This run uses the IHP SG13G2 PDK with a modified .lib file. The gates' delay, capacitance and power values were changed, so the results differ from those of the original IHP SG13G2. The other PDK files (.lef, .gds, wire RC) are unchanged.

File: src/rtl/fetch_pkg.sv
// Shared defaults and types for the instruction-fetch stage and its buffer.
package fetch_pkg;

  localparam int          DEFAULT_PC_W      = 32;
  localparam int          DEFAULT_BUF_DEPTH = 2;
  localparam logic [31:0] DEFAULT_RESET_PC  = 32'h0000_0000;
  localparam int          INSTR_W           = 32;

  typedef struct packed {
    logic [DEFAULT_PC_W-1:0] pc;
    logic [INSTR_W-1:0]      instr;
  } fetch_entry_t;

  // Count must hold 0..depth inclusive, so it needs one more code than a pointer.
  function automatic int count_width(input int depth);
    return $clog2(depth + 1);
  endfunction

endpackage

File: src/rtl/fetch_buffer.sv
// Small synchronous FIFO of fetched {pc, instr} entries; flush wins over push.
module fetch_buffer
  import fetch_pkg::*;
#(
  parameter type entry_t = fetch_entry_t,
  parameter int  DEPTH   = DEFAULT_BUF_DEPTH
) (
  input  logic                          clk,
  input  logic                          flush,
  input  logic                          push,
  input  logic                          pop,
  input  entry_t                        din,
  output entry_t                        head,
  output logic                          valid,
  output logic [count_width(DEPTH)-1:0] count
);

  localparam int PTR_W = (DEPTH > 1) ? $clog2(DEPTH) : 1;
  localparam int CNT_W = count_width(DEPTH);

  entry_t             mem [DEPTH];
  logic [PTR_W-1:0]   wr_ptr;
  logic [PTR_W-1:0]   rd_ptr;
  logic               full;

  function automatic logic [PTR_W-1:0] next_ptr(input logic [PTR_W-1:0] p);
    return (p == PTR_W'(DEPTH - 1)) ? '0 : p + 1'b1;
  endfunction

  always_ff @(posedge clk) begin
    if (flush) begin
      count  <= '0;
      wr_ptr <= '0;
      rd_ptr <= '0;
    end else begin
      if (push) wr_ptr <= next_ptr(wr_ptr);
      if (pop)  rd_ptr <= next_ptr(rd_ptr);
      count <= count + CNT_W'(push) - CNT_W'(pop);
    end
  end

  // NOTE: storage is deliberately not reset; count alone decides which slots are live.
  always_ff @(posedge clk) begin
    if (push && !flush) mem[wr_ptr] <= din;
  end

  assign valid = (count != '0);
  assign full  = (count == CNT_W'(DEPTH));
  assign head  = valid ? mem[rd_ptr] : '0;

  assert property (@(posedge clk) disable iff (flush) !(push && full && !pop));
  assert property (@(posedge clk) disable iff (flush) !(pop && !valid));
  assert property (@(posedge clk) !(full && !valid));

endmodule

File: src/rtl/fetch_unit.sv
// Instruction-fetch stage: owns the PC, tracks the one-cycle memory response and
// feeds decode through a small buffer with valid/ready and branch redirect.
module fetch_unit
  import fetch_pkg::*;
#(
  parameter int              PC_W      = DEFAULT_PC_W,
  parameter logic [PC_W-1:0] RESET_PC  = PC_W'(DEFAULT_RESET_PC),
  parameter int              BUF_DEPTH = DEFAULT_BUF_DEPTH
) (
  input  logic               Clk,
  input  logic               Clear,
  output logic [PC_W-1:0]    ReadPC,
  input  logic [INSTR_W-1:0] Instr,
  input  logic               IfReady,
  output logic               IfValid,
  output logic [INSTR_W-1:0] IfInstr,
  output logic [PC_W-1:0]    IfPC,
  input  logic               BranchEn,
  input  logic [PC_W-1:0]    BranchTarget
);

  localparam int CNT_W = count_width(BUF_DEPTH);

  // Local entry type so a non-default PC_W still packs correctly.
  typedef struct packed {
    logic [PC_W-1:0]    pc;
    logic [INSTR_W-1:0] instr;
  } entry_t;

  logic [PC_W-1:0]  pc;
  logic [PC_W-1:0]  inflight_pc;
  logic             inflight;
  logic [CNT_W-1:0] count;
  logic             pop;
  logic             push;
  logic             flush;
  logic             issue;
  entry_t           head;
  entry_t           push_entry;

  assign pop        = IfValid & IfReady;
  assign flush      = Clear | BranchEn;
  assign push       = inflight & ~flush;
  assign push_entry = '{pc: inflight_pc, instr: Instr};

  // Occupancy counts the word still on its way back so the buffer can never overflow.
  assign issue = ~Clear & ~BranchEn &
                 ((int'(count) + int'(inflight) - int'(pop)) < BUF_DEPTH);

  // NOTE: state uses non-blocking assignments so every register samples pre-edge values.
  always_ff @(posedge Clk) begin
    if (Clear) begin
      pc          <= RESET_PC;
      inflight    <= 1'b0;
      inflight_pc <= RESET_PC;
    end else if (BranchEn) begin
      pc       <= BranchTarget;
      inflight <= 1'b0;
    end else if (issue) begin
      pc          <= pc + 1'b1;
      inflight    <= 1'b1;
      inflight_pc <= pc;
    end else begin
      inflight <= 1'b0;
    end
  end

  fetch_buffer #(
    .entry_t (entry_t),
    .DEPTH   (BUF_DEPTH)
  ) u_buffer (
    .clk   (Clk),
    .flush (flush),
    .push  (push),
    .pop   (pop),
    .din   (push_entry),
    .head  (head),
    .valid (IfValid),
    .count (count)
  );

  assign ReadPC  = pc;
  assign IfPC    = head.pc;
  assign IfInstr = head.instr;

endmodule

File: config.mk
export PLATFORM = ihp-sg13g2
export DESIGN_NAME = fetch_unit
export DESIGN_NICKNAME = d
export VERILOG_FILES = /design/src/rtl/fetch_pkg.sv /design/src/rtl/fetch_buffer.sv /design/src/rtl/fetch_unit.sv
export SDC_FILE = /design/constraint.sdc
export NUM_CORES = 1
export LEC_CHECK = 0
export CAP_MARGIN = 20
export CORE_AREA = 18 18 262 205
export CTS_BUF_LIST = sg13g2_buf_8
export DETAILED_ROUTE_END_ITERATION = 12
export DIE_AREA = 0 0 280 223
export DONT_BUFFER_PORTS = 1
export LIB_FILES = /design/modified/sg13g2_stdcell_typ_1p20V_25C.lib
export PLACE_DENSITY = 0.62
export SYNTH_ARGS = -nofsm -noshare
export SYNTH_HDL_FRONTEND = slang
export SYNTH_HIERARCHICAL = 1
export SYNTH_SLANG_ARGS = --single-unit
File: constraint.sdc
create_clock -name Clk -period 2.4 [get_ports Clk]
set_input_delay 0.6 -clock Clk [delete_from_list [all_inputs] [get_ports Clk]]
set_output_delay 0.6 -clock Clk [all_outputs]
set_load 0.005 [all_outputs]
File: ihp-sg13g2_excerpts/config.mk
# Excerpt of ihp-sg13g2/config.mk
# The design's config.mk overrides what is set with ?=.
export DONT_USE_CELLS += \
sg13g2_lgcp_1 \
sg13g2_sighold \
sg13g2_slgcp_1 \
sg13g2_dfrbp_2
export CORE_MARGIN ?= 17.5
export PLACE_DENSITY ?= 0.65
export MIN_ROUTING_LAYER    ?= Metal2
export MAX_ROUTING_LAYER    ?= Metal5
File: ihp-sg13g2_excerpts/tech.lef
# Excerpt of ihp-sg13g2/lef/sg13g2_tech.lef
LAYER Metal2
  TYPE ROUTING ;
  DIRECTION VERTICAL ;
  PITCH 0.48 ;
  WIDTH 0.20 ;
END Metal2
LAYER Metal3
  TYPE ROUTING ;
  DIRECTION HORIZONTAL ;
  PITCH 0.42 ;
  WIDTH 0.20 ;
END Metal3
LAYER Metal4
  TYPE ROUTING ;
  DIRECTION VERTICAL ;
  PITCH 0.48 ;
  WIDTH 0.20 ;
END Metal4
LAYER Metal5
  TYPE ROUTING ;
  DIRECTION HORIZONTAL ;
  PITCH 0.42 ;
  WIDTH 0.20 ;
END Metal5
# Excerpt of ihp-sg13g2/lef/sg13g2_stdcell.lef
SITE CoreSite
  CLASS CORE ;
  SIZE 0.48 BY 3.78 ;
END CoreSite
File: ihp-sg13g2_excerpts/setRC.tcl
# Excerpt of ihp-sg13g2/setRC.tcl
# Resistance in kohm and capacitance in pF, per um of wire. Final timing uses extracted values instead.
set_layer_rc -layer Metal2 -resistance 2.53519E-03 -capacitance 1.69121E-04
set_layer_rc -layer Metal3 -resistance 1.54329E-03 -capacitance 1.82832E-04
set_layer_rc -layer Metal4 -resistance 6.31424E-04 -capacitance 1.66454E-04
set_layer_rc -layer Metal5 -resistance 6.84051E-04 -capacitance 8.57431E-05
set_wire_rc -signal -resistance 2.07259E-03 -capacitance 1.73072E-04
set_wire_rc -clock -resistance 2.48603E-03 -capacitance 1.44812E-04
File: ihp-sg13g2_excerpts/modified/cells.lib
/* Modified .lib (not the original IHP SG13G2 values) */
/* Excerpt of the modified library that the flow read. Cells: for some kinds of gate, the type with
   the most total area after synthesis (run 1). Some cells of the worst setup path after layout (run
   1) are included. Some of that path's arcs have their delay table, with only the index points near
   the path's slews and loads. Where several tables fit an arc's edges, the slowest sets its delay;
   tables that set no delay on this path are left out. Further tables are examples, with their first
   few index points only. Everything else is left out. */
/* /design/modified/sg13g2_stdcell_typ_1p20V_25C.lib (modified) */
library (sg13g2_stdcell_typ_1p20V_25C) {
  delay_model : table_lookup;
  capacitive_load_unit (1,pf);
  leakage_power_unit : "1pW";
  time_unit : "1ns";
  voltage_unit : "1V";
  nom_voltage : 1.2;
  power_lut_template (POWER_7x7ds1) {
    variable_1 : input_transition_time;
    variable_2 : total_output_net_capacitance;
  }
  lu_table_template (TIMING_DELAY_7x7ds1) {
    variable_1 : input_net_transition;
    variable_2 : total_output_net_capacitance;
  }
  power_lut_template (passive_POWER_7x1ds1) {
    variable_1 : input_transition_time;
  }
  cell (sg13g2_a21oi_1) {
    area : 9.072;
    cell_leakage_power : 99.595;
    pin (Y) {
      direction : "output";
      function : "!((A1*A2)+B1)";
      max_capacitance : 0.3;
      timing () {
        related_pin : "B1";
        timing_sense : negative_unate;
        timing_type : combinational;
        when : "(A1 * !A2)";
        cell_fall (TIMING_DELAY_7x7ds1) {
          index_1 ("0.0966, 0.174");
          index_2 ("0.001, 0.0234");
          values ( \
            "0.042727, 0.116907", \
            "0.0539731, 0.150368" \
          );
        }
      }
      internal_power () {
        related_pin : "B1";
        rise_power (POWER_7x7ds1) {
          index_1 ("0.0186, 0.0966");
          index_2 ("0.001, 0.0234");
          values ( \
            "0.00224888, 0.00269757", \
            "0.00218927, 0.00244801" \
          );
        }
      }
    }
    pin (A1) {
      direction : "input";
      capacitance : 0.00319476;
    }
    pin (A2) {
      direction : "input";
      capacitance : 0.00323246;
    }
    pin (B1) {
      direction : "input";
      capacitance : 0.00305099;
    }
  }
  cell (sg13g2_and2_1) {
    area : 9.072;
    cell_leakage_power : 74.3094;
    pin (X) {
      direction : "output";
      function : "(A*B)";
      max_capacitance : 0.3;
      timing () {
        related_pin : "A";
        timing_sense : positive_unate;
        timing_type : combinational;
        cell_rise (TIMING_DELAY_7x7ds1) {
          index_1 ("0.0186, 0.0966, 0.174");
          index_2 ("0.001, 0.0234");
          values ( \
            "0.0417674, 0.0851017", \
            "0.0620469, 0.105994", \
            "0.0753549, 0.119823" \
          );
        }
      }
    }
    pin (A) {
      direction : "input";
      capacitance : 0.00358501;
    }
    pin (B) {
      direction : "input";
      capacitance : 0.00357593;
    }
  }
  cell (sg13g2_buf_1) {
    area : 7.2576;
    pin (X) {
      direction : "output";
      function : "A";
      max_capacitance : 0.3;
      timing () {
        related_pin : "A";
        timing_sense : positive_unate;
        timing_type : combinational;
        cell_rise (TIMING_DELAY_7x7ds1) {
          index_1 ("0.0186, 0.0966, 0.174, 0.3294, 0.6408");
          index_2 ("0.001, 0.0234, 0.039, 0.0648");
          values ( \
            "0.0427428, 0.0991709, 0.136646, 0.198504", \
            "0.0713579, 0.128336, 0.165872, 0.227633", \
            "0.0892577, 0.14687, 0.184335, 0.2462", \
            "0.114301, 0.174325, 0.21172, 0.273305", \
            "0.147968, 0.214147, 0.251221, 0.312728" \
          );
        }
      }
    }
    pin (A) {
      direction : "input";
      capacitance : 0.00258026;
    }
  }
  cell (sg13g2_buf_16) {
    area : 45.36;
    cell_leakage_power : 1233;
    pin (X) {
      direction : "output";
      function : "A";
      max_capacitance : 4.8;
    }
    pin (A) {
      direction : "input";
      capacitance : 0.0194369;
    }
  }
  cell (sg13g2_dfrbpq_1) {
    area : 48.9888;
    cell_leakage_power : 510.516;
    pin (Q) {
      direction : "output";
      function : "IQ";
      max_capacitance : 0.3;
      timing () {
        related_pin : "CLK";
        timing_sense : non_unate;
        timing_type : rising_edge;
        cell_fall (TIMING_DELAY_7x7ds1) {
          index_1 ("0.0186, 0.0966, 0.174");
          index_2 ("0.0234, 0.039");
          values ( \
            "0.17775, 0.207171", \
            "0.209825, 0.239363", \
            "0.231291, 0.260796" \
          );
        }
      }
    }
    pin (CLK) {
      direction : "input";
      capacitance : 0.00401604;
      internal_power () {
        rise_power (passive_POWER_7x1ds1) {
          index_1 ("0.0186, 0.0966");
          values ( \
            "0.0160179, 0.0154577" \
          );
        }
      }
    }
    pin (D) {
      direction : "input";
      capacitance : 0.00205845;
    }
    pin (RESET_B) {
      direction : "input";
      capacitance : 0.00737566;
    }
    ff (IQ,IQN) {
      clear : "RESET_B'";
      clocked_on : "CLK";
      next_state : "D";
    }
  }
  cell (sg13g2_inv_1) {
    area : 5.4432;
    cell_leakage_power : 66.1534;
    pin (Y) {
      direction : "output";
      function : "!(A)";
      max_capacitance : 0.3;
      timing () {
        related_pin : "A";
        timing_sense : negative_unate;
        timing_type : combinational;
        cell_rise (TIMING_DELAY_7x7ds1) {
          index_1 ("0.0186, 0.0966, 0.174");
          index_2 ("0.001, 0.0234, 0.039");
          values ( \
            "0.0201534, 0.083199, 0.125574", \
            "0.0390367, 0.124831, 0.168895", \
            "0.0484701, 0.157809, 0.207012" \
          );
        }
      }
    }
    pin (A) {
      direction : "input";
      capacitance : 0.00387106;
    }
  }
  cell (sg13g2_mux2_1) {
    area : 18.144;
    cell_leakage_power : 177.364;
    pin (X) {
      direction : "output";
      function : "(!S*A0)+(S*A1)";
      max_capacitance : 0.3;
      timing () {
        related_pin : "A0";
        timing_sense : positive_unate;
        timing_type : combinational;
        cell_rise (TIMING_DELAY_7x7ds1) {
          index_1 ("0.0186, 0.0966, 0.174");
          index_2 ("0.001, 0.0234");
          values ( \
            "0.0567666, 0.107509", \
            "0.0822841, 0.133266", \
            "0.0996486, 0.151272" \
          );
        }
      }
      internal_power () {
        related_pin : "S";
        rise_power (POWER_7x7ds1) {
          index_1 ("0.0186, 0.0966, 0.174");
          index_2 ("0.001, 0.0234");
          values ( \
            "0.0138875, 0.0144698", \
            "0.0137477, 0.0143005", \
            "0.0137, 0.0141444" \
          );
        }
      }
    }
    pin (A0) {
      direction : "input";
      capacitance : 0.00291958;
    }
    pin (A1) {
      direction : "input";
      capacitance : 0.00302884;
    }
    pin (S) {
      direction : "input";
      capacitance : 0.00530283;
    }
  }
  cell (sg13g2_nand2_1) {
    area : 7.2576;
    cell_leakage_power : 61.7467;
    pin (Y) {
      direction : "output";
      function : "!(A*B)";
      max_capacitance : 0.3;
      timing () {
        related_pin : "A";
        timing_sense : negative_unate;
        timing_type : combinational;
        cell_rise (TIMING_DELAY_7x7ds1) {
          index_1 ("0.0186, 0.0966");
          index_2 ("0.001, 0.0234");
          values ( \
            "0.0224908, 0.0859917", \
            "0.0432685, 0.128218" \
          );
        }
      }
    }
    pin (A) {
      direction : "input";
      capacitance : 0.00349198;
    }
    pin (B) {
      direction : "input";
      capacitance : 0.00360353;
    }
  }
  cell (sg13g2_nor2_1) {
    area : 7.2576;
    cell_leakage_power : 72.1434;
    pin (Y) {
      direction : "output";
      function : "!(A+B)";
      max_capacitance : 0.3;
      timing () {
        related_pin : "B";
        timing_sense : negative_unate;
        timing_type : combinational;
        cell_rise (TIMING_DELAY_7x7ds1) {
          index_1 ("0.0966, 0.174, 0.3294");
          index_2 ("0.001, 0.0234, 0.039, 0.0648");
          values ( \
            "0.0513201, 0.178805, 0.258175, 0.389099", \
            "0.0621933, 0.208075, 0.288578, 0.419439", \
            "0.0770322, 0.259482, 0.348308, 0.483331" \
          );
        }
      }
    }
    pin (A) {
      direction : "input";
      capacitance : 0.00410492;
    }
    pin (B) {
      direction : "input";
      capacitance : 0.00394073;
    }
  }
  cell (sg13g2_o21ai_1) {
    area : 9.072;
    cell_leakage_power : 67.1192;
    pin (Y) {
      direction : "output";
      function : "!((A1+A2)*B1)";
      max_capacitance : 0.3;
      timing () {
        related_pin : "A1";
        timing_sense : negative_unate;
        timing_type : combinational;
        cell_rise (TIMING_DELAY_7x7ds1) {
          index_1 ("0.0186, 0.0966, 0.174");
          index_2 ("0.001, 0.0234");
          values ( \
            "0.0588205, 0.196792", \
            "0.0839065, 0.225308", \
            "0.100218, 0.249713" \
          );
        }
      }
    }
    pin (A1) {
      direction : "input";
      capacitance : 0.00492246;
    }
    pin (A2) {
      direction : "input";
      capacitance : 0.00487728;
    }
    pin (B1) {
      direction : "input";
      capacitance : 0.00468606;
    }
  }
  cell (sg13g2_or2_1) {
    area : 9.072;
    cell_leakage_power : 106.852;
    pin (X) {
      direction : "output";
      function : "(A+B)";
      max_capacitance : 0.3;
      timing () {
        related_pin : "A";
        timing_sense : positive_unate;
        timing_type : combinational;
        cell_rise (TIMING_DELAY_7x7ds1) {
          index_1 ("0.0186, 0.0966, 0.174");
          index_2 ("0.001, 0.0234, 0.039");
          values ( \
            "0.0501664, 0.108883, 0.147539", \
            "0.0832421, 0.142425, 0.181127", \
            "0.104572, 0.164529, 0.203195" \
          );
        }
      }
    }
    pin (A) {
      direction : "input";
      capacitance : 0.00306125;
    }
    pin (B) {
      direction : "input";
      capacitance : 0.00284843;
    }
  }
  cell (sg13g2_tiehi) {
    area : 7.2576;
    cell_leakage_power : 30.1944;
    pin (L_HI) {
      direction : "output";
      function : "1";
    }
  }
  cell (sg13g2_xnor2_1) {
    area : 14.5152;
    cell_leakage_power : 114.913;
    pin (Y) {
      direction : "output";
      function : "!(A^B)";
      max_capacitance : 0.3;
      timing () {
        related_pin : "A";
        timing_sense : non_unate;
        timing_type : combinational;
        cell_rise (TIMING_DELAY_7x7ds1) {
          index_1 ("0.0186, 0.0966");
          index_2 ("0.001, 0.0234, 0.039");
          values ( \
            "0.0543961, 0.186415, 0.276347", \
            "0.0819378, 0.218583, 0.308879" \
          );
        }
      }
    }
    pin (A) {
      direction : "input";
      capacitance : 0.00736454;
    }
    pin (B) {
      direction : "input";
      capacitance : 0.00666569;
    }
  }
}
Results with the modified .lib:
* Yosys cells after proc, flatten, opt, wreduce, memory -nomap -nowiden
Memories as Yosys holds them, arrays and structs flattened. A register that Yosys moved wholly into a read port is not among the register bits.
Index checks and enable logic that the tools add are counted.
** Cells by class
- Muxes and demuxes :: 10
- $add $sub $neg :: 7
- Bitwise logic cells :: 8
- Reduce and logical (&&, ||, !) cells :: 6
- Magnitude comparators :: 1
** Operators with widths (count)
- $mux 32 :: 2
- $mux 64 :: 1
- $add 32x1->32 const B :: 1
- $mux 1 :: 7
- $and 1x1->1 :: 4
- $lt 4x3->1 const B :: 1
- $reduce_bool 2->1 :: 2
- $sub 3x1->4 :: 1
- $add 2x1->3 :: 1
- $not 1->1 :: 3
- $add 1x1->1 const B :: 2
- $add 2x1->2 :: 1
- $reduce_and 2->1 :: 1
- $reduce_or 2->1 :: 1
- $sub 2x1->2 :: 1
- $logic_and 1x1->1 :: 1
- $logic_not 1->1 :: 1
- $or 1x1->1 :: 1
** Storage, ports and cells
- Memory bits (writable) :: 128
- Input bits :: 68
- Memories kept :: 1
- Logic and storage cells :: 39
- Flip-flop bits (word level) :: 69
** Memories
- u_buffer.mem :: depth 2, width 64, rd ports 1, clocked after memory_dff 1, write ports 1, RTL line fetch_buffer.sv:21 : entry_t mem [DEPTH];

* Logic depth before layout (Yosys ltp)
Gate-level depths: netlist (run 1).
- Depth after elaboration :: 7
- Gate-level depth with buffers :: 11
- Mapped depth without buffers :: 8

* Cells and area by module
The synthesis (run 1) kept the hierarchy.
** Modules (own cells, without submodules)
- fetch_buffer :: area each 11385.3 µm², instances 1, cells an instance 510
- fetch_unit :: area each 6304.4 µm², instances 1, cells an instance 398

* Worst setup path after synthesis (run 1)
Ideal clock, no wire load.
- Path type :: input to register
- From :: input port BranchEn
- To :: memory u_buffer/mem[1][10] (netlist bit)
- Arrival time :: 1.488 ns
- Setup slack :: 0.814 ns
- Stages :: 8
- Required time :: 2.301 ns
- Cells stage by stage :: buf_1 -> nor2_1 -> inv_1 -> buf_16 -> nand3b_1 -> buf_8 -> buf_16 -> mux2_1
** On the way
- Cells in the longest elaborated chain, start to end :: 6
- Elaborated cells on any way between the ends :: 7
- Classes of those cells :: 2 x mux; 3 x bitwise; 2 x reduce/logical
** RTL lines
- from (decl) :: RTL line fetch_unit.sv:18 : input logic BranchEn,
- $or 1x1->1 * :: RTL line fetch_unit.sv:42 : assign flush = Clear | BranchEn;
- named net flush :: RTL line fetch_unit.sv:36 : logic flush;
- $not 1->1 :: RTL line fetch_unit.sv:43 : assign push = inflight & ~flush;
- $and 1x1->1 :: RTL line fetch_unit.sv:43
- $logic_and 1x1->1 * :: RTL line fetch_buffer.sv:44 : if (push && !flush) mem[wr_ptr] <= din;
- $mux 1 * :: RTL line fetch_buffer.sv:44
- $mux 1 (implied by the code) * :: RTL line fetch_buffer.sv:44
- to (decl) :: RTL line fetch_buffer.sv:21
Mark *: on every way through the listed nets, which the timed path passes. The rest lies on a longest branch.

* Final worst setup path (run 1)
- From :: register u_buffer.count[0]
- To :: output port IfInstr[18]
** On the way
- Cells in the longest elaborated chain, start to end :: 2
** RTL lines
- from (decl) :: RTL line fetch_buffer.sv:15 : output logic [count_width(DEPTH)-1:0] count
- from (signal assigned) :: RTL line fetch_buffer.sv:38 : count <= count + CNT_W'(push) - CNT_W'(pop);
- $reduce_bool 2->1 :: RTL line fetch_buffer.sv:47 : assign valid = (count != '0);
- $mux 64 :: RTL line fetch_buffer.sv:49 : assign head = valid ? mem[rd_ptr] : '0;
- to (decl) :: RTL line fetch_unit.sv:16 : output logic [INSTR_W-1:0] IfInstr,
Every way passes these cells.

* Cells and area after synthesis (run 1), for the excerpt's cell types
** Instances and area
- dfrbpq_1 :: count 198, total area 9699.8 µm²
- mux2_1 :: count 129, total area 2340.6 µm²
- a21oi_1 :: count 125, total area 1134.0 µm²
- nand2_1 :: count 145, total area 1052.4 µm²
- buf_16 :: count 8, total area 362.9 µm²
- xnor2_1 :: count 18, total area 261.3 µm²
- o21ai_1 :: count 27, total area 244.9 µm²
- buf_1 :: count 27, total area 196.0 µm²
- nor2_1 :: count 18, total area 130.6 µm²
- inv_1 :: count 13, total area 70.8 µm²
- or2_1 :: count 7, total area 63.5 µm²
- and2_1 :: count 4, total area 36.3 µm²
- tiehi :: count 2, total area 14.5 µm²
- types not in the excerpt (21) :: count 187, total area 2082.3 µm²
- total :: count 908, total area 17689.8 µm²

* Worst setup path after layout (run 1), arc by arc
Extracted parasitics: loads include the wires, and delays are computed at the effective capacitance, not at the whole load.
** Start of the path
- Path type :: register to output
- Clock arrival at the launching flip-flop :: 0.2641 ns
** Arcs
- dfrbpq_1 :: timing arc CLK -> Q, edges rise -> fall, wire delay to the input 0.0000 ns, input slew 0.0263 ns, fanout 6, output load 0.0360 pF, arc delay 0.2046 ns
- nor2_1 :: timing arc B -> Y, edges fall -> rise, wire delay to the input 0.0001 ns, input slew 0.0982 ns, fanout 6, output load 0.0374 pF, arc delay 0.2501 ns
- buf_1 :: timing arc A -> X, edges rise -> rise, wire delay to the input 0.0005 ns, input slew 0.2795 ns, fanout 8, output load 0.0411 pF, arc delay 0.2072 ns
- buf_1 :: timing arc A -> X, edges rise -> rise, wire delay to the input 0.0011 ns, input slew 0.1490 ns, fanout 5, output load 0.0227 pF, arc delay 0.1388 ns
- buf_1 :: timing arc A -> X, edges rise -> rise, wire delay to the input 0.0002 ns, input slew 0.0861 ns, fanout 8, output load 0.0442 pF, arc delay 0.1737 ns
- buf_1 :: timing arc A -> X, edges rise -> rise, wire delay to the input 0.0008 ns, input slew 0.1590 ns, fanout 6, output load 0.0290 pF, arc delay 0.1565 ns
- a21oi_1 :: timing arc B1 -> Y, edges rise -> fall, wire delay to the input 0.0006 ns, input slew 0.1073 ns, fanout 1, output load 0.0094 pF, arc delay 0.0730 ns
** At the end point
- Arrival time :: 1.4716 ns
- Required time :: 1.8000 ns
- Setup slack :: 0.3284 ns

Results with the modified .lib:
==> results of run 1 <==
worst max-delay path, stage by stage, from the launching register on:
cell and delay [ns]:
dfrbpq_1 0.20, nor2_1 0.25, buf_1 0.21, buf_1 0.14, buf_1 0.17, buf_1 0.16
a21oi_1 0.07
synthesized netlist by cell type, drive strengths merged:
cell | n | area, um2
or3 | 1 | 14.52
dfrbpq | 198 | 9700
or4 | 4 | 61.69
or2 | 8 | 74.39
a21oi | 125 | 1134
nand4 | 10 | 108.9
and4 | 2 | 29.03
a21o | 4 | 50.80
mux2 | 129 | 2341
nand3b | 1 | 12.70
and2 | 4 | 36.29
a22oi | 17 | 184.4
buf | 65 | 967.1
nand2b | 64 | 580.6
nand3 | 12 | 108.9
nor3 | 15 | 165.1
nand2 | 145 | 1052
xnor2 | 18 | 261.3
nor2b | 10 | 90.72
nor2 | 18 | 130.6
and3 | 1 | 12.70
nor4 | 8 | 141.5
inv | 13 | 70.76
o21ai | 27 | 244.9
tiehi | 2 | 14.52
xor2 | 7 | 101.6
worst max-delay path by stage:
stage                      startpoint             endpoint  slack, ns  depth (start not counted)
finish              u_buffer/count[0]          IfInstr[18]       0.33                          6
global route        u_buffer/count[0]          IfInstr[26]       0.12                          6
CTS                 u_buffer/count[0]          IfInstr[24]       0.22                          6
detailed placement            IfReady       inflight_pc[7]       0.43                          8
global placement              IfReady      inflight_pc[26]       0.49                          8
floorplan                    BranchEn  u_buffer/mem[1][10]       0.81                          8
through the flow:
stage	std cells	hold slack, ns	setup slack [ns]
2_1_floorplan	1104	0.2429	0.8136
3_3_place_gp	1119	0.2501	0.4945
3_5_place_dp	1119	0.2511	0.4298
4_1_cts	1174	0.2574	0.2162
5_1_grt	1174	0.2617	0.1186
6_report	1174	0.2551	0.3284
cells in the final DEF (no fill, tap or decap):
| cell | instances |
|---|---|
| a21o_1 | 4 |
| a21oi_1 | 125 |
| a22oi_1 | 17 |
| and2_1 | 4 |
| and3_1 | 1 |
| and4_1 | 2 |
| buf_1 | 66 |
| buf_2 | 10 |
| buf_4 | 3 |
| buf_8 | 50 |
| dfrbpq_1 | 198 |
| inv_1 | 19 |
| mux2_1 | 129 |
| nand2_1 | 145 |
| nand2b_1 | 64 |
| nand3_1 | 12 |
| nand3b_1 | 1 |
| nand4_1 | 10 |
| nor2_1 | 18 |
| nor2b_1 | 10 |
| nor3_1 | 11 |
| nor3_2 | 4 |
| nor4_1 | 3 |
| nor4_2 | 5 |
| o21ai_1 | 27 |
| or2_1 | 7 |
| or2_2 | 1 |
| or3_2 | 1 |
| or4_1 | 2 |
| or4_2 | 2 |
| tiehi | 198 |
| xnor2_1 | 18 |
| xor2_1 | 7 |
cell type report:
class | instances | area (um2)
Fill cell | 2662 | 25100
Sequential cell | 198 | 9700
Multi-Input combinational cell | 630 | 6938
Tie cell | 198 | 1437
Clock buffer | 49 | 1156
Timing Repair Buffer | 80 | 636.9
Inverter | 13 | 70.76
Clock inverter | 6 | 32.66
routing by layer:
metal   vias up  GRT usage  part of all wire
Metal1     3608          -                 -
Metal2     2969     0.1552              0.48
Metal3       67     0.1285              0.50
Metal5        -          0                 0
Metal4        0          0             0.015
registers in the layout, summed over array words and instances, names as in the netlist, named ones only:
| register | cells |
|---|---|
| u_buffer/mem | 128 |
| ReadPC | 32 |
| inflight_pc | 32 |
| u_buffer/count | 2 |
| inflight | 1 |
| u_buffer/rd_ptr | 1 |
| u_buffer/wr_ptr | 1 |
report_power, final:
part | total (W) | switching [W] | internal [W]
clock network | 0.00362 | 0.00112 | 0.00250
logic | 0.000316 | 0.000157 | 0.000159
registers | 0.00690 | 0.000102 | 0.00679
total | 0.0108 | 0.00138 | 0.00945
cells by family (layout without fill, tap and decap cells):
| family | after synthesis | after routing |
|---|---|---|
| and+or+nand+nor | 303 | 303 |
| xor gates and xnor gates | 25 | 25 |
| muxes | 129 | 129 |
| DFF | 198 | 198 |
| buffers and inverters | 78 | 148 |
| AOI/OAI and AO/OA | 173 | 173 |
| other | 2 | 198 |
==> impl_metrics.env, run 1 <==
export IMPL_grt_max_degree=55
export IMPL_areaGrowthSynthToFinish_pct=12.89
export IMPL_gp_congestion=0.5497
export IMPL_cts_tree="done"
export IMPL_ys_types=34
export IMPL_wl_per_cell_um=28.31
export IMPL_r2r_end="inflight_pc[1]"
export IMPL_grt_first_pass_wirelength_um=50040
export IMPL_cts_hold_buf=0
export IMPL_rows=49
export IMPL_cts_setup_buffers=0
export IMPL_nNetsFinal=1238
export IMPL_min_to="u_buffer/mem[1][45]"
export IMPL_vias=6644
export IMPL_first_iter_violations=295
export IMPL_grt_use_total=0.07037
export IMPL_numCtsBuffers=49
export IMPL_final_antenna_net_count=0
export IMPL_p_per_area_nw_per_um2=542.3
export IMPL_fmax_mhz=482.7
export IMPL_max_vdd_ir_drop_mv=35.86
export IMPL_yosys_area_share_simple=0.1481
export IMPL_hpwl_um=25660
export IMPL_rsz0062_at_grt="no"
export IMPL_worstPathRequired_ns=1.80
export IMPL_synth_comb_area_leader="simple AND/OR/NAND/NOR gates"
export IMPL_die_x_um=280
export IMPL_final_core_util=0.4431
export IMPL_hold_viol=0
export IMPL_synth_compound_area_frac=0.09125
export IMPL_drive_gt1_frac=0.06474
export IMPL_ys_seq_area_frac=0.5483
export IMPL_grt_pass1_vias=7068
export IMPL_cts_root_buffer="buf_8"
export IMPL_whs_path_depth=1
export IMPL_fin_total_pwr_w=0.01083
export IMPL_wl_metal3_um=16750
export IMPL_hp_class="register to register"
export IMPL_first_pass_iters=4
export IMPL_wl_metal2_um=16000
export IMPL_io_buffers=0
export IMPL_grt_overflow=0
export IMPL_worstReg2RegStart="u_buffer/count[0]"
export IMPL_stdcell_area_um2=19970
export IMPL_min_period_ns=2.072
export IMPL_drv_fanout=1
export IMPL_clk_path_buf_depth=3
export IMPL_crit_fanout=8
export IMPL_n_antenna_cell=0
export IMPL_coreArea_um2=45080
export IMPL_clock_sinks=198
export IMPL_r2r_slack_ns=0.56
export IMPL_finalClockSkew_ns=0.01071
export IMPL_yosys_register_bits=198
export IMPL_avgSynthCellArea_um2=19.48
export IMPL_wl_metal4_um=483
export IMPL_dieArea_um2=62440
export IMPL_yosys_warnings=4
export IMPL_htree_levels=5
export IMPL_synth_xor_xnor_area_share=0.02051
export IMPL_hp_start="u_buffer/mem[1][45]"
export IMPL_drv_cap=0
export IMPL_worst_slew_pin_slew_ns=0.4545
export IMPL_violations="max-fanout violations"
export IMPL_period_share=0.8632
export IMPL_reg2regPathDepth=10
export IMPL_slew_viol_final=0
export IMPL_crit_arrival_ns=1.47
export IMPL_synthMuxAreaShare=0.1323
export IMPL_leakagePower_nw=943.1
export IMPL_syn_inst=908
export IMPL_path_class="register to output pin"
export IMPL_setup_viol=0
export IMPL_clk_latency_ns=0.27
export IMPL_wirelength_um=33240
export IMPL_die_y_um=223
export IMPL_vias_per_cell=5.659
export IMPL_initial_core_util=0.3925
export IMPL_outcome="finished with violations"
export IMPL_drc=0
export IMPL_antenna_found_initial=0
export IMPL_ios=165
export IMPL_cp_end_kind="output pin"
export IMPL_setup_tns_ns=0
export IMPL_syn_area_um2=17690
export IMPL_post_dp_cell_area_um2=18780
export IMPL_tap_cells=0
export IMPL_path_clk_slew_ns=0.03
export IMPL_relSlewSlack=0.8187
export IMPL_post_cts_resized=0
export IMPL_cp_start_kind="register"
Power figures use the tool's default switching activity.
==> inputs of run 2 (changes only) <==
--- a/config.mk
+++ b/config.mk
@@ -6,14 +6,14 @@
 export NUM_CORES = 1
 export LEC_CHECK = 0
 export CAP_MARGIN = 20
-export CORE_AREA = 18 18 262 205
+export CORE_AREA = 18 18 259 202
 export CTS_BUF_LIST = sg13g2_buf_8
 export DETAILED_ROUTE_END_ITERATION = 12
-export DIE_AREA = 0 0 280 223
+export DIE_AREA = 0 0 277 220
 export DONT_BUFFER_PORTS = 1
 export LIB_FILES = /design/modified/sg13g2_stdcell_typ_1p20V_25C.lib
 export PLACE_DENSITY = 0.62
+export RECOVER_POWER = 50
 export SYNTH_ARGS = -nofsm -noshare
 export SYNTH_HDL_FRONTEND = slang
-export SYNTH_HIERARCHICAL = 1
 export SYNTH_SLANG_ARGS = --single-unit
Results with the modified .lib:
==> run 2 against run 1 <==
The run still ends with max-fanout violations unresolved. Register-to-register slack gained 0.17 ns. Fmax grew 7.6%. Sequential cell count is the same. Utilization grew 0.88 points. Global-route usage is essentially flat. Wire length shrank 2.3%. Critical path depth shrank 2. Total power grew 3.3%.
==> impl_metrics.env, run 2 <==
export IMPL_grt_pass1_vias=6900
export IMPL_rows=48
export IMPL_drv_cap=0
export IMPL_synth_area_top_cells="dfrbpq_1, mux2_1, a21oi_1, nand2_1, nand2b_1"
export IMPL_clk_latency_ns=0.27
export IMPL_wirelength_um=32470
export IMPL_leakagePower_nw=904.6
export IMPL_synth_most_common_cell="dfrbpq_1"
export IMPL_post_dp_cell_area_um2=18550
export IMPL_setup_viol=0
export IMPL_crit_fanout=8
export IMPL_coreArea_um2=43630
export IMPL_die_x_um=277
export IMPL_drv_fanout=1
export IMPL_min_period_ns=1.925
export IMPL_p_per_area_nw_per_um2=567.4
export IMPL_htree_levels=5
export IMPL_grt_use_total=0.07022
export IMPL_yosysTopAreaCell="dfrbpq_1"
export IMPL_hp_class="register to register"
export IMPL_clock_sinks=198
export IMPL_cp_start_kind="register"
export IMPL_layout_common_cells="dfrbpq_1, tiehi, nand2_1"
export IMPL_path_clk_slew_ns=0.03
export IMPL_tap_cells=0
export IMPL_outcome="finished with violations"
export IMPL_synth_common_cells="dfrbpq_1, nand2_1, mux2_1, a21oi_1, nand2b_1"
export IMPL_vias_per_cell=5.580
export IMPL_post_cts_resized=0
export IMPL_rsz0062_at_grt="no"
export IMPL_dpl_cell_count=1104
export IMPL_cts_tree="done"
export IMPL_fin_ws_ns=0.4747
export IMPL_grt_max_degree=50
export IMPL_reg2regPathDepth=7
export IMPL_syn_inst=895
export IMPL_initial_core_util=0.3932
export IMPL_layout_cells_non_filler=1159
export IMPL_io_buffers=0
export IMPL_slew_viol_final=0
export IMPL_top_register="u_buffer.mem"
export IMPL_hold_viol=0
export IMPL_wl_metal4_um=73
export IMPL_vias=6467
export IMPL_hold_slack_ns=0.2560
export IMPL_hpwl_um=25200
export IMPL_yosys_warnings=1
export IMPL_grt_overflow=0
export IMPL_n_antenna_cell=0
export IMPL_ios=165
export IMPL_first_iter_violations=201
export IMPL_worst_slew_pin_slew_ns=0.3918
export IMPL_stdcell_area_um2=19720
export IMPL_grt_first_pass_wirelength_um=49130
export IMPL_first_pass_iters=4
export IMPL_synth_top_area_share=0.5654
export IMPL_largest_register_ffs=128
export IMPL_die_y_um=220
export IMPL_drc=0
export IMPL_ys_types=35
export IMPL_avgSynthCellArea_um2=19.17
export IMPL_yosys_register_bits=198
export IMPL_drive_gt1_frac=0.04918
export IMPL_cts_root_buffer="buf_8"
export IMPL_max_vdd_ir_drop_mv=7.283
export IMPL_wl_metal3_um=16600
export IMPL_final_antenna_net_count=0
export IMPL_worstPathRequired_ns=1.80
export IMPL_pre_cts_slack_ns=0.5585
export IMPL_wl_per_cell_um=28.01
export IMPL_dieArea_um2=60940
export IMPL_period_share=0.8022
export IMPL_ys_seq_area_frac=0.5654
export IMPL_fmax_mhz=519.4
export IMPL_synth_ff_type="dfrbpq_1"
export IMPL_nNetsFinal=1223
export IMPL_relSlewSlack=0.8437
export IMPL_clk_path_buf_depth=3
export IMPL_cts_setup_buffers=0
export IMPL_syn_area_um2=17160
export IMPL_wl_metal2_um=15800
export IMPL_crit_arrival_ns=1.33
export IMPL_whs_path_depth=1
export IMPL_setup_tns_ns=0
export IMPL_path_class="register to output pin"
export IMPL_gp_congestion=0.5225
export IMPL_routed_top_layer="Metal4"
export IMPL_cp_end_kind="output pin"
export IMPL_areaGrowthSynthToFinish_pct=14.93
export IMPL_antenna_found_initial=0
export IMPL_numCtsBuffers=49
export IMPL_finalClockSkew_ns=0.005550
export IMPL_violations="max-fanout violations"
export IMPL_cts_hold_buf=0
==> run 2: changes by cell type after synthesis, sizes merged, moves of 5 or more <==
cell	delta
xnor2	+7
a22oi	-15
nor2	+7
or2	-7
nor2b	-6
nand2b	+5
==> run 2: area by class of cell <==
type | count | area [um2]
tie | 198 | 1437
clock buffer | 49 | 1156
sequential | 198 | 9700
clock inverter | 6 | 32.66
timing repair buffer | 79 | 584.2
multi-input combinational | 614 | 6726
fill | 2571 | 23920
inverter | 15 | 81.65
==> run 2: layer usage <==
layer	global-route usage	vias up
Metal4	0	0
Metal5	0	-
Metal3	0.1321	31
Metal2	0.1499	2912
Metal1	-	3524
==> run 2: logic make-up (layout without fill, tap and decap cells) <==
group / count (synthesis) / in the layout / synth area share
AO/OA/AOI/OAI: 153 / 153 / 0.08228
XOR/XNOR: 29 / 29 / 0.02454
buffers and inverters: 82 / 149 / 0.04125
flip-flops: 198 / 198 / 0.5654
multiplexers: 128 / 128 / 0.1354
other: 1 / 198 / 0.0004231
AND/OR/NAND/NOR: 304 / 304 / 0.1507
==> run 2: metrics by stage <==
step | total power (W) | util
floorplan | 0.007529 | -
global placement | 0.007599 | 0.4252
detailed placement | 0.007609 | 0.4252
CTS | 0.01124 | 0.4524
global route | 0.01145 | 0.4519
finish | 0.01119 | 0.4519
==> run 2: power by group <==
part,total (W),internal [W],switching (W)
registers,0.00711,0.00698,0.000133
logic,0.000438,0.000244,0.000194
clock network,0.00364,0.00250,0.00113
==> run 2: worst paths after layout <==
check	from	to	slack, ns
worst max-delay path	u_buffer.count[1]	IfInstr[7]	0.47
worst min-delay path	u_buffer.mem[1][46]	u_buffer.mem[1][46]	0.26
worst max register to register	ReadPC[9]	ReadPC[23]	0.73
worst min register to register	u_buffer.mem[1][46]	u_buffer.mem[1][46]	0.26
==> run 2: worst max-delay path, cell delays in order (launching register included) <==
cell and delay (ns):
dfrbpq_1 0.20, nor2_1 0.33, buf_1 0.25, buf_1 0.19, a21oi_1 0.08
==> inputs of run 3 (changes only) <==
==> constraint.sdc (replaced) <==
create_clock -name Clk -period 1.85 [get_ports Clk]
set_input_delay 0.4625 -clock Clk [delete_from_list [all_inputs] [get_ports Clk]]
set_output_delay 0.4625 -clock Clk [all_outputs]
set_load 0.005 [all_outputs]
Results with the modified .lib:
==> run 3 against run 2 <==
The run still ends with max-fanout violations unresolved. Sequential share of layout area shrank 0.47 points. Critical path depth unchanged. Final area grew 0.96%. Sequential cell count is the same. Combinational power grew 33%. Sequential power increased by 30%. Hold slack worse by 0.015 ns. Wire length fell by 0.51%. Clock power up 30%. Global-route usage about the same.
==> impl_metrics.env, run 3 (synthesis results as in run 2) <==
export IMPL_clock_sinks=198
export IMPL_finalClockSkew_ns=0.007301
export IMPL_max_vdd_ir_drop_mv=21.39
export IMPL_fmax_mhz=611.5
export IMPL_first_pass_iters=4
export IMPL_slew_viol_final=0
export IMPL_violations="max-fanout violations"
export IMPL_wl_per_cell_um=27.47
export IMPL_period_share=0.8839
export IMPL_relSlewSlack=0.8489
export IMPL_worstPathRequired_ns=1.39
export IMPL_crit_family="simple AND/OR/NAND/NOR gates"
export IMPL_grt_pass1_vias=7131
export IMPL_vias_per_cell=5.569
export IMPL_drive_gt1_frac=0.05782
export IMPL_antenna_found_initial=0
export IMPL_htree_levels=5
export IMPL_largest_register_ffs=128
export IMPL_worstPathCellList="nor2_1, buf_8, buf_1, a21oi_1"
export IMPL_crit_arrival_ns=1.17
export IMPL_p_per_area_nw_per_um2=729.9
export IMPL_layout_common_cells="dfrbpq_1, tiehi, nand2_1"
export IMPL_dieArea_um2=60940
export IMPL_hp_class="input port to register"
export IMPL_multi_input_area_um2=6737
export IMPL_ios=165
export IMPL_areaGrowthSynthToFinish_pct=16.03
export IMPL_drv_cap=0
export IMPL_nNetsFinal=1240
export IMPL_cts_hold_buf=0
export IMPL_rows=48
export IMPL_hp_start="Clear"
export IMPL_leakagePower_nw=896.0
export IMPL_stdcell_area_um2=19910
export IMPL_path_clk_slew_ns=0.03
export IMPL_vias=6549
export IMPL_die_y_um=220
export IMPL_cts_setup_buffers=0
export IMPL_cp_end_kind="output pin"
export IMPL_setup_tns_ns=0
export IMPL_rsz0062_at_grt="no"
export IMPL_crit_slowest_cell="nor2_1"
export IMPL_gp_congestion=0.5307
export IMPL_cts_tree="done"
export IMPL_register_area_um2=9700
export IMPL_worst_path_buf_inv=2
export IMPL_grt_use_total=0.07049
export IMPL_crit_start="u_buffer.count[1]"
export IMPL_setup_viol=0
export IMPL_final_antenna_net_count=0
export IMPL_hold_slack_ns=0.2410
export IMPL_first_iter_violations=272
export IMPL_n_antenna_cell=0
export IMPL_cpPeakStageDelay_ns=0.32
export IMPL_cts_root_buffer="buf_8"
export IMPL_clk_latency_ns=0.27
export IMPL_io_buffers=0
export IMPL_post_dp_cell_area_um2=18740
export IMPL_wirelength_um=32300
export IMPL_crit_fanout=8
export IMPL_clk_path_buf_depth=3
export IMPL_grt_overflow=0
export IMPL_coreArea_um2=43630
export IMPL_pre_cts_slack_ns=0.3182
export IMPL_tap_cells=0
export IMPL_top_register="u_buffer.mem"
export IMPL_path_class="register to output pin"
export IMPL_worst_slew_pin_slew_ns=0.3790
export IMPL_grt_max_degree=50
export IMPL_initial_core_util=0.3932
export IMPL_drv_fanout=1
export IMPL_worstReg2RegStart="ReadPC[12]"
export IMPL_nFillCells=2614
export IMPL_outcome="finished with violations"
export IMPL_cp_start_kind="register"
export IMPL_grt_first_pass_wirelength_um=49220
export IMPL_min_period_ns=1.635
export IMPL_hold_viol=0
export IMPL_die_x_um=277
export IMPL_fin_ws_ns=0.2148
export IMPL_drc=0
export IMPL_numCtsBuffers=49
export IMPL_post_cts_resized=0
export IMPL_hpwl_um=25300
-- run 3: final timing paths --
path,end,slack (ns),cells after the start
min reg2reg,u_buffer.mem[1][59],0.25,1
max,IfInstr[23],0.21,4
min,ReadPC[0],0.24,1
max reg2reg,ReadPC[20],0.41,7
-- run 3: report_power, final --
part	switching, W	internal, W
Sequential	0.000171	0.00906
Clock	0.00147	0.00325
Combinational	0.000254	0.000330
Total	0.00190	0.0126
-- run 3: final cells by class --
type	count	share of cell area
Clock inverter	6	0.001641
Tie cell	198	0.07219
Sequential cell	198	0.4873
Timing Repair Buffer	96	0.03819
Inverter	15	0.004193
Clock buffer	49	0.05806
Multi-Input combinational cell	614	0.3384
-- run 3: per-layer routing --
metal	routed length, um	GRT usage	share of wire
Metal2	15490	0.1506	0.48
Metal3	16680	0.1326	0.52
Metal4	132	0	0.0041
Metal5	0	0	0
-- run 3: stage by stage --
stage / utilization / std cells / total power [W]
2_1_floorplan: - / 1092 / 0.009767
3_3_place_gp: 0.4296 / 1121 / 0.009873
3_5_place_dp: 0.4296 / 1121 / 0.009886
4_1_cts: 0.4568 / 1176 / 0.01462
5_1_grt: 0.4562 / 1176 / 0.01488
6_report: 0.4562 / 1176 / 0.01453
